`src/rtl/alarme.sv`:
```
// Intrusion alarm: synchronized arm/sensor/ack inputs, debounced trigger FSM, saturating alarm-entry counter.
// Build option ALARME_LATCH_EN: alarm latches until acknowledged with both sensors clear.
module alarme #(
    parameter int DEBOUNCE = 4
) (
    input  logic       clk,
    input  logic       rst_n,
    input  logic       A,
    input  logic       B,
    input  logic       C,
    input  logic       ACK,
    output logic       Y,
    output logic [7:0] ALM_CNT
);

    typedef enum logic [1:0] {IDLE, ARMED, PENDING, ALARM} state_t;

    localparam logic [7:0] DEB_LAST = 8'(DEBOUNCE);

    logic [3:0] pins;
    logic [3:0] sync_meta_reg;
    logic [3:0] sync_s_reg;
    logic       a_s, b_s, c_s, ack_s;
    logic       cond;
    logic       exit_alarm;

    state_t     state_reg, state_next;
    logic [7:0] cnt_reg, cnt_next;
    logic       y_reg;
    logic [7:0] alm_cnt_reg;
    logic       alarm_entry;

    assign pins = {A, B, C, ACK};

    always_ff @(posedge clk or negedge rst_n) begin
        if (!rst_n) begin
            sync_meta_reg <= '0;
            sync_s_reg    <= '0;
        end else begin
            sync_meta_reg <= pins;
            sync_s_reg    <= sync_meta_reg;
        end
    end

    assign {a_s, b_s, c_s, ack_s} = sync_s_reg;
    assign cond = a_s & (b_s | c_s);

`ifdef ALARME_LATCH_EN
    // An acknowledge only counts once both sensors have gone quiet.
    assign exit_alarm = ack_s & ~b_s & ~c_s;
`else
    assign exit_alarm = ~cond;
`endif

    always_comb begin
        state_next = state_reg;
        cnt_next   = cnt_reg;
        case (state_reg)
            IDLE: begin
                cnt_next = '0;
                if (a_s) state_next = ARMED;
            end
            ARMED: begin
                cnt_next = '0;
                if (!a_s) begin
                    state_next = IDLE;
                end else if (cond) begin
                    state_next = PENDING;
                    cnt_next   = 8'd1;
                end
            end
            PENDING: begin
                if (!a_s) begin
                    state_next = IDLE;
                    cnt_next   = '0;
                end else if (!cond) begin
                    state_next = ARMED;
                    cnt_next   = '0;
                end else if (cnt_reg == DEB_LAST) begin
                    state_next = ALARM;
                    cnt_next   = '0;
                end else begin
                    cnt_next = cnt_reg + 8'd1;
                end
            end
            ALARM: begin
                cnt_next = '0;
                // Disarm takes priority over every other exit.
                if (!a_s) begin
                    state_next = IDLE;
                end else if (exit_alarm) begin
                    state_next = ARMED;
                end
            end
            default: begin
                state_next = IDLE;
                cnt_next   = '0;
            end
        endcase
    end

    assign alarm_entry = (state_next == ALARM) && (state_reg != ALARM);

    always_ff @(posedge clk or negedge rst_n) begin
        if (!rst_n) begin
            state_reg   <= IDLE;
            cnt_reg     <= '0;
            y_reg       <= 1'b0;
            alm_cnt_reg <= '0;
        end else begin
            state_reg <= state_next;
            cnt_reg   <= cnt_next;
            y_reg     <= (state_next == ALARM);
            if (alarm_entry && (alm_cnt_reg != 8'hFF)) begin
                alm_cnt_reg <= alm_cnt_reg + 8'd1;
            end
        end
    end

    assign Y       = y_reg;
    assign ALM_CNT = alm_cnt_reg;

endmodule

```
`config.mk`:
```
export PLATFORM = asap7
export DESIGN_NAME = alarme
export DESIGN_NICKNAME = d
export VERILOG_FILES = /design/src/rtl/alarme.sv
export SDC_FILE = /design/constraint.sdc
export NUM_CORES = 1
export LEC_CHECK = 0
export BUFFER_PORTS_ARGS = -buffer_cell BUFx2_ASAP7_75t_R
export CAP_MARGIN = 20
export CORE_MARGIN = 1.5
export CORE_UTILIZATION = 55
export CORNER = TC
export CTS_CLUSTER_DIAMETER = 25
export DETAILED_ROUTE_END_ITERATION = 6
export PLACE_DENSITY = 0.76
export SYNTH_ARGS = -nofsm -noshare
export SYNTH_HDL_FRONTEND = slang
export SYNTH_SLANG_ARGS = --single-unit
export TNS_END_PERCENT = 20
```
`constraint.sdc`:
```
# times in ps, capacitances in fF
create_clock -name clk -period 490 [get_ports clk]
set_input_delay 73.5 -clock clk [delete_from_list [all_inputs] [get_ports clk]]
set_output_delay 73.5 -clock clk [all_outputs]
set_load 2 [all_outputs]
```
# Yosys cells after proc, flatten, opt, wreduce, memory -nomap -nowiden
# Index checks and enable logic that the tools add are counted.
# totals
ff_bits	27
input_bits	6
out_inout_bits	9
# op_classes
addsub	2
eq_ne	7
n_mux	15
bitwise_logic	2
reduce_logical	4
# op_table
cell	n
8-bit two-way mux	3
8-bit one-hot mux with 3 select lines	1
8-bit by 1-bit adder with 8-bit output (second input constant)	2
2-bit two-way mux	8
8-bit by 3-bit equality test with 1-bit output (second input constant)	1
8-bit inequality test (second input constant)	1
2-bit one-hot mux with 4 select lines	1
2-bit equality test (second input constant)	3
2-bit by 1-bit equality test with 1-bit output (second input constant)	1
1-bit logical AND	2
2-bit logical NOT	1
1-bit two-way mux	2
2-bit inequality test (second input constant)	1
2-bit OR reduction	1
1-bit AND	1
1-bit OR	1

# Depth between registers and ports, before layout
# Gate-level depths: netlist (run 1).
# logic_depth
ltp_word	8
ltp_mapped	5

# Worst setup path after synthesis (run 1)
# OpenSTA, ideal clock, no wires.
# synth_timing
kind	register to register
startpoint	reg cnt_reg[5]
endpoint	reg alm_cnt_reg[2], in the netlist ALM_CNT[2]
arrival_ps	225.2
setup_slack_ps	236.2
path_stages_with_launch	5
cell_sequence	DFFASRHQNx1 AND4x1 AND5x2 AND4x2 XNOR2x1
# synth_between
elab_chain_cells	8
# synth_rtl
item	line	text
from (decl)	28	logic [7:0] cnt_reg, cnt_next;
from (signal assigned)	112	cnt_reg <= cnt_next;
8-bit by 3-bit equality test with 1-bit output	79	end else if (cnt_reg == DEB_LAST) begin
2-bit two-way mux	79	
2-bit two-way mux	76	end else if (!cond) begin
2-bit two-way mux	73	if (!a_s) begin
2-bit one-hot mux with 4 select lines	58	case (state_reg)
2-bit equality test	102	assign alarm_entry = (state_next == ALARM) && (state_reg != ALARM);
1-bit logical AND	102	
1-bit logical AND	114	if (alarm_entry && (alm_cnt_reg != 8'hFF)) begin
to (signal assigned)	115	alm_cnt_reg <= alm_cnt_reg + 8'd1;
to (decl)	30	logic [7:0] alm_cnt_reg;
# Every way passes these cells.
# A chain may end at the register's enable or synchronous reset.

# Worst setup path in the final report (run 1)
# Same ends and word-level chain as after synthesis.

==> flow_summary.yaml, run 1 <==
detailed_routing:
  dr_total_vias: 997
  m3_length_um: 110
  drt-initial-drc-count: 2
  routed_via_density: 5.697
  wl_m2_um: 85
  drc: 0
  wl_um: 226
  wl_per_cell_um: 1.291
  first_pass_iters: 2
  wl_m4_um: 21
  postRouteAntennaNets: 0
  maxUsedRoutingLayer: "M5"
run_status:
  status: "complete, no violations"
global_routing:
  grt_pass1_wl_um: 380
  grt_overflow_total: 0
  grt_pass1_vias: 906
  grt_start_max_net_pins: 26
  gr-usage-all-layers: 0.04072
worst_setup_path:
  cpMaxStageDelayCell: "DFFASRHQNx1"
  cpPeakStageDelay_ps: 78
  endpoint_kind: "register"
  path_class: "reg -> reg"
  crit_fanout: 10
  required_ps: 519
  cp.arrival_ps: 299
  rr_worst_depth: 4
  critPathBufInv: 0
  cp.depth: 4
  crit_chain: "AND4x1, AND5x2, AND4x2, XNOR2x1"
  worstSetupStartpointType: "register"
  path_delay_family: "simple AND/OR/NAND/NOR gates"
final_layout:
  fin_nets: 142
  ff_latch_area_um2: 9.477
  multi_input_area_um2: 6.634
  areaGrowthSynthToFinish_pct: 20.03
  antenna_cells: 0
  drive_gt1_frac: 0.2889
  fillers: 158
timing:
  max_slew_margin: 0.6681
  hold_ws_ps: 16.38
  drv_slew: 0
  fin_crit_ps: 270.6
  setup-violations-final: 0
  finalHoldViolations: 0
  rsz0062_at_grt: "no"
  timing.setup.tns_ps: 0
  tightestPinTransition_ps: 106.2
  finalClockSkew_ps: 6.414
  fin_crit_sh: 0.5523
  clock.fmax_mhz: 3695
die:
  die_area_um2: 72.93
  boundaryPins: 15
  die_x_um: 8.540
  initial_core_util: 0.5677
  num_rows: 20
  core-area_um2: 29.74
  chipHeight_um: 8.540
synth:
  syn_inst: 95
  ys_seq_area_frac: 0.5613
  mappedNetlistArea_um2: 16.88
  ys_seq_elements: 25
  yosysUniqueCellTypes: 31
  syn_area_per_cell_um2: 0.1777
  synthFlopType: "DFFASRHQNx1"
  synth-async-reset-ratio: 1.000
  synth_top_area_frac: 0.5613
  synth_most_common_cell: "DFFASRHQNx1"
  ys_warn_count: 1
  synth_commonest_cells: "DFFASRHQNx1, INVx1, AND2x2"
  ys_top_cells_by_area: "DFFASRHQNx1, XNOR2x1, INVx1, XOR2x2, OAI21x1"
  synth_top_cell_by_area: "DFFASRHQNx1"
clock_tree:
  post_cts_resized: 0
  cts_tree: "built"
  cts_inserted_buffers: 3
  cts_setup_buffers: 0
  clk_pin_slew_worst_paths_ps: 41
  cts_root_buf: "BUFx2"
  insertion_delay_ps: 50
  cts_max_path_buffers: 2
  cts_hold_buf: 0
  cts_max_level: 1
  cts.sinks: 25
power_and_ir_drop:
  sw_frac_of_total: 0.3153
  ir_worst_vdd_mv: 2.070
  p_leak_uw: 0.01285
  p_int_uw: 48.47
  p_per_area_mw_per_mm2: 3494
  p_sw_uw: 22.32
  p_seq_frac: 0.562
  comb_power_share: 0.085
  clock_power_share: 0.353
placement:
  numPortBuffers: 13
  dp_hpwl_um: 175.8
  place.gp.congestion: 0.4921
worst_hold_path:
  min_path_type: "in -> reg"
  min_path_cells: 1
job:
  drv_cap: 0
==> area by class of cell <==
class                   instances  area share
clock buffers                   4     0.01439
inverters                      15     0.03237
multi-input cells              53      0.3273
flip-flops and latches         25      0.4676
well taps                      40     0.05755
tie cells                      25     0.05396
repair buffers                 13     0.04676
==> power by group through the flow <==
stage	clock network, uW	registers (uW)	logic, uW
floorplan	0	41.0	4.16
global placement	0	41.2	5.94
detailed placement	0	41.2	5.99
CTS	25.5	39.8	6.01
global route	27.1	39.8	6.53
finish	25.0	39.8	6.02
==> path summary, 6_finish.rpt <==
path                                     to             start  slack [ps]
max                              ALM_CNT[2]        cnt_reg[5]         219
min                        sync_meta_reg[3]                 A          16
max reg2reg                      ALM_CNT[2]        cnt_reg[5]         219
min reg2reg                   sync_s_reg[2]  sync_meta_reg[2]          44
max in group asynchronous        ALM_CNT[1]             rst_n         428
min in group asynchronous        cnt_reg[3]             rst_n          31
==> placed cells by master, fill, tap and decap left out, types with 3 or more instances in the layout <==
cell type | Yosys | layout
INVx1 | 15 | 15
AND3x1 | 4 | 4
XOR2x2 | 4 | 4
TIEHIx1 | 1 | 25
XNOR2x1 | 4 | 4
OAI21x1 | 4 | 4
BUFx2 | 1 | 17
AND2x2 | 5 | 5
NOR2x1 | 3 | 3
DFFASRHQNx1 | 25 | 25
==> routing by layer <==
layer	vias up	global-route usage
M7	-	0
M5	0	0.01186
M6	0	0
M3	57	0.07791
M1	369	-
M2	560	0.09262
M4	11	0.01807
==> kinds of logic (layout without fill, tap and decap cells) <==
kind of cell / after synthesis / count (layout) / share of synthesized area
other cells: 1 / 25 / 0.002591
xor+xnor: 8 / 8 / 0.07945
simple gates: 31 / 31 / 0.2029
buf+inv: 16 / 32 / 0.04318
compound gates: 14 / 14 / 0.1105
flops: 25 / 25 / 0.5613
==> metrics by stage <==
stage	worst slack (ps)	instances	area [um^2]	total power [uW]	util
5_1_grt	212.4	175	20.27	73.46	0.6814
4_1_cts	220.4	175	20.27	71.24	0.6814
3_3_place_gp	224.3	171	19.97	47.10	0.6716
3_5_place_dp	224.4	171	19.97	47.18	0.6716
6_report	219.4	175	20.27	70.81	0.6814
2_1_floorplan	236.2	119	17.93	45.21	-
(Power assumes the default switching activity.)
==> run 2, diff against run 1 <==
- clock period: 490 -> 270 ps (I/O delays scaled with it)
==> run 2 against run 1 <==
Compared with the run above:
- clock skew decreased by 1.2 ps
- clock power increased by 84%
- global-route usage increased by 0.57 points
- via count increased by 3.8%
- fmax increased by 7.6%
- utilization increased by 4.1 points
- clock-buffer cell count unchanged
- power increased by 86%
- largest power group unchanged
- largest cell class unchanged
- critical path type unchanged
- sequential share of layout area decreased by 2.6 points
==> flow_summary.yaml, run 2 (synthesized netlist as in run 1, its figures left out) <==
run_status:
  status: "complete, no violations"
die:
  num_rows: 20
  die_x_um: 8.540
  core-area_um2: 29.74
  boundaryPins: 15
  initial_core_util: 0.5677
  die_area_um2: 72.93
  chipHeight_um: 8.540
worst_setup_path:
  endpoint_kind: "register"
  cp.arrival_ps: 285
  required_ps: 304
  crit_chain: "AND4x1, AND5x2, BUFx3, AO31x2, OA21x2"
  cpPeakStageDelay_ps: 76
  worstSetupStartpointType: "register"
  path_class: "reg -> reg"
  crit_fanout: 6
  cpMaxStageDelayCell: "DFFASRHQNx1"
placement:
  placedCellCount: 179
  numPortBuffers: 13
  dp_hpwl_um: 200.3
  place_area_um2: 20.67
  place.gp.congestion: 0.5018
clock_tree:
  clk_pin_slew_worst_paths_ps: 41
  post_cts_resized: 0
  cts_tree: "built"
  cts_max_level: 1
  cts_max_path_buffers: 2
  cts.sinks: 25
  insertion_delay_ps: 49
  cts_setup_buffers: 0
  cts_root_buf: "BUFx2"
  cts_inserted_buffers: 3
global_routing:
  grt_pass1_vias: 1007
  gr-usage-all-layers: 0.04642
  grt_start_max_net_pins: 26
  grt_pass1_wl_um: 426
  grt_overflow_total: 0
timing:
  fin_crit_ps: 251.6
  rsz0062_at_grt: "no"
  drv_slew: 0
  clock.fmax_mhz: 3975
  setup-violations-final: 0
  fin_crit_sh: 0.9318
  tightestPinTransition_ps: 108.6
  finalHoldViolations: 0
  timing.setup.tns_ps: 0
  finalClockSkew_ps: 5.170
  max_slew_margin: 0.6605
detailed_routing:
  postRouteAntennaNets: 0
  routed_via_density: 5.447
  first_pass_iters: 2
  wl_um: 253
  drc: 0
  dr_total_vias: 1035
  drt-initial-drc-count: 4
  wl_per_cell_um: 1.332
final_layout:
  final_cell_mix: "DFFASRHQNx1, TIEHIx1, BUFx2"
  ff_latch_area_um2: 9.477
  antenna_cells: 0
  postLayoutCellArea_um2: 21.48
  areaGrowthSynthToFinish_pct: 27.20
  fillers: 145
  fin_nets: 157
  multi_input_area_um2: 6.634
  stdcell_count: 190
  final_util: 0.7221
  drive_gt1_frac: 0.3600
power_and_ir_drop:
  ir_worst_vdd_mv: 4.161
  p_leak_uw: 0.01491
  p_per_area_mw_per_mm2: 6138
job:
  drv_cap: 0
worst_hold_path:
  min_path_type: "in -> async"
-- run 2: cell count changes in the layout (fill, tap and decap cells not counted), sizes merged --
cell	change
BUF	+15
-- run 2: metrics by stage --
stage	hold slack, ps	setup slack [ps]	power [uW]
6_report	14.16	18.41	131.8
5_1_grt	14.87	13.53	135.9
4_1_cts	0.2249	19.85	131.5
3_5_place_dp	46.01	26.23	86.56
3_3_place_gp	46.01	28.13	86.36
2_1_floorplan	19.34	16.22	82.03
-- run 2: final timing paths --
| check | depth (start not counted) | slack, ps | from | end |
|---|---|---|---|---|
| max | 5 | 18 | cnt_reg[6] | ALM_CNT[5] |
| min | 2 | 14 | rst_n | ALM_CNT[4] |
| max reg2reg | 5 | 18 | cnt_reg[6] | ALM_CNT[5] |
| min reg2reg | 1 | 42 | sync_meta_reg[1] | sync_s_reg[1] |
| max in group asynchronous | 2 | 225 | rst_n | ALM_CNT[3] |
| min in group clk | 3 | 18 | A | sync_meta_reg[3] |
-- run 2: critical path: cells and delay by family, from the launching register on --
kind,cells,cell delay [ps]
AOI/OAI and AO/OA,2,45
buffers and inverters,1,30
DFF,1,76
and+or+nand+nor,2,85
-- run 2: final cells by class --
cell class	instances	share of cell area
clock buffer	4	0.01358
inverter	15	0.03055
multi-input combinational	53	0.3089
sequential	25	0.4413
tap	40	0.05431
tie	25	0.05092
timing repair buffer	28	0.1005
-- run 2: per-layer routing --
layer | global-route usage | vias to the layer above | routed length (um)
M1 | - | 400 | -
M2 | 0.09677 | 582 | 92
M3 | 0.1009 | 44 | 136
M4 | 0.01573 | 9 | 16
M5 | 0.01186 | 0 | 7
M6 | 0 | 0 | 0
M7 | 0 | - | 0
-- run 2: timing repair --
action,in CTS,in global routing
endpoints found under the hold margin,3,6
hold buffers,3,4
endpoints found under the setup margin,0,0
-- run 2: power breakdown --
part | leakage, uW | total, uW | internal, uW | switching [uW]
sequential | 0.00380 | 71.5 | 69.7 | 1.85
clock | 0.000273 | 46.1 | 15.2 | 30.9
combinational | 0.0108 | 14.2 | 5.02 | 9.15
total | 0.0149 | 132 | 89.9 | 41.9
==> run 3, diff against run 2 <==
- CORE_ASPECT_RATIO: default -> 1.4
==> run 3 against run 2 <==
Compared with the run above:
- clock-buffer cell count did not move
- largest cell class unchanged
- utilization up 3.0 points
- cell area increased by 1.0%
- die area increased by 0.64%
- combinational power hardly changed
- largest power group unchanged
- worst hold slack got worse by 3.2 ps
- final cell count increased by 2.6%
- global-route usage rose by 0.10 points
- critical path depth fell by 1
==> flow_summary.yaml, run 3 (synthesized netlist as in run 1, its figures left out) <==
die:
  chipHeight_um: 9.555
  num_rows: 23
  die_x_um: 7.682
  die_area_um2: 73.40
  boundaryPins: 15
  core-area_um2: 28.84
  initial_core_util: 0.5855
clock_tree:
  cts_inserted_buffers: 3
  clk_pin_slew_worst_paths_ps: 42
  cts_setup_buffers: 0
  post_cts_resized: 0
  cts_max_path_buffers: 2
  insertion_delay_ps: 50
  cts_max_level: 1
  cts_tree: "built"
  cts.sinks: 25
  cts_root_buf: "BUFx2"
  cts_hold_buf: 7
detailed_routing:
  dr_total_vias: 1041
  wl_um: 255
  wl_m4_um: 11
  drc: 0
  maxUsedRoutingLayer: "M5"
  drt-initial-drc-count: 29
  m3_length_um: 146
  wl_per_cell_um: 1.308
  postRouteAntennaNets: 0
  wl_m2_um: 86
  routed_via_density: 5.338
  first_pass_iters: 2
placement:
  dp_hpwl_um: 200.5
  place.gp.congestion: 0.5243
  dp_slack_ps: 17.15
  numPortBuffers: 13
  place_area_um2: 20.76
final_layout:
  antenna_cells: 0
  final_cell_mix: "DFFASRHQNx1, TIEHIx1, BUFx2"
  drive_gt1_frac: 0.3557
  areaGrowthSynthToFinish_pct: 28.49
  ff_latch_area_um2: 9.477
  postLayoutCellArea_um2: 21.70
  fin_nets: 156
  multi_input_area_um2: 6.634
  fillers: 147
timing:
  clock.fmax_mhz: 3904
  setup-violations-final: 0
  max_slew_margin: 0.6529
  finalClockSkew_ps: 5.575
  fin_crit_ps: 256.2
  rsz0062_at_grt: "no"
  fin_crit_sh: 0.9488
  tightestPinTransition_ps: 111.1
  timing.setup.tns_ps: 0
  setup_slack_ps: 13.83
  finalHoldViolations: 0
  drv_slew: 0
global_routing:
  grt_pass1_vias: 1043
  gr-usage-all-layers: 0.04743
  grt_start_max_net_pins: 26
  grt_overflow_total: 0
  grt_pass1_wl_um: 451
worst_setup_path:
  path_class: "reg -> reg"
  cpPeakStageDelay_ps: 76
  rr_worst_depth: 4
  r2r_end: "ALM_CNT[2]"
  critPathBufInv: 0
  worstSetupStartpointType: "register"
  endpoint_kind: "register"
  reg2reg_slack_ps: 14
  crit_chain: "AND4x1, AND5x2, AND4x2, XNOR2x1"
  cp.arrival_ps: 286
  required_ps: 300
  cpMaxStageDelayCell: "DFFASRHQNx1"
  cp.depth: 4
  path_delay_family: "simple AND/OR/NAND/NOR gates"
  crit_fanout: 8
  reg2reg_from: "cnt_reg[6]"
power_and_ir_drop:
  p_per_area_mw_per_mm2: 6690
  ir_worst_vdd_mv: 5.095
  p_leak_uw: 0.01484
job:
  drv_cap: 0
run_status:
  status: "complete, no violations"
worst_hold_path:
  min_path_type: "in -> async"
[run 3: cell types whose count changed in the layout (fill, tap and decap cells not counted)]
| cell | previous run | this run |
|---|---|---|
| BUFx3 | 8 | 7 |
| BUFx10 | 0 | 1 |
| BUFx2 | 24 | 23 |
[run 3: worst max-delay path by stage]
stage	slack, ps	end	start
finish	14	ALM_CNT[2]	cnt_reg[6]
global route	8	ALM_CNT[2]	cnt_reg[6]
detailed placement	17	ALM_CNT[2]	cnt_reg[6]
global placement	21	ALM_CNT[2]	cnt_reg[6]
CTS	13	ALM_CNT[2]	cnt_reg[6]
floorplan	16	ALM_CNT[2]	cnt_reg[5]
[run 3: final cells by class]
type	instances	area share
multi-input combinational	53	0.3058
tap	46	0.06183
tie	25	0.05040
timing repair buffer	27	0.09543
inverter	15	0.03024
clock buffer	4	0.01949
sequential	25	0.4368
[run 3: per-stage QoR]
stage | instances | utilization | power, uW | hold WS [ps]
2_1_floorplan | 119 | - | 82.03 | 19.34
5_1_grt | 195 | 0.7523 | 150.5 | 13.01
6_report | 195 | 0.7523 | 145.2 | 10.96
3_3_place_gp | 184 | 0.7199 | 86.71 | 45.99
3_5_place_dp | 184 | 0.7199 | 86.93 | 45.99
4_1_cts | 195 | 0.7523 | 145.4 | 14.24
[run 3: metal layers]
metal / GRT usage / up-vias
M3: 0.1074 / 36
M1: - / 398
M2: 0.09030 / 595
M7: 0 / -
M4: 0.01305 / 12
M6: 0 / 0
M5: 0.01784 / 0
[run 3: where the power goes]
group	switching [uW]	internal (uW)	total, uW	leakage, uW
clock network	31.9	27.0	59.0	0.000512
logic	9.15	5.31	14.5	0.0105
registers	2.04	69.7	71.7	0.00380
total	43.1	102	145	0.0148
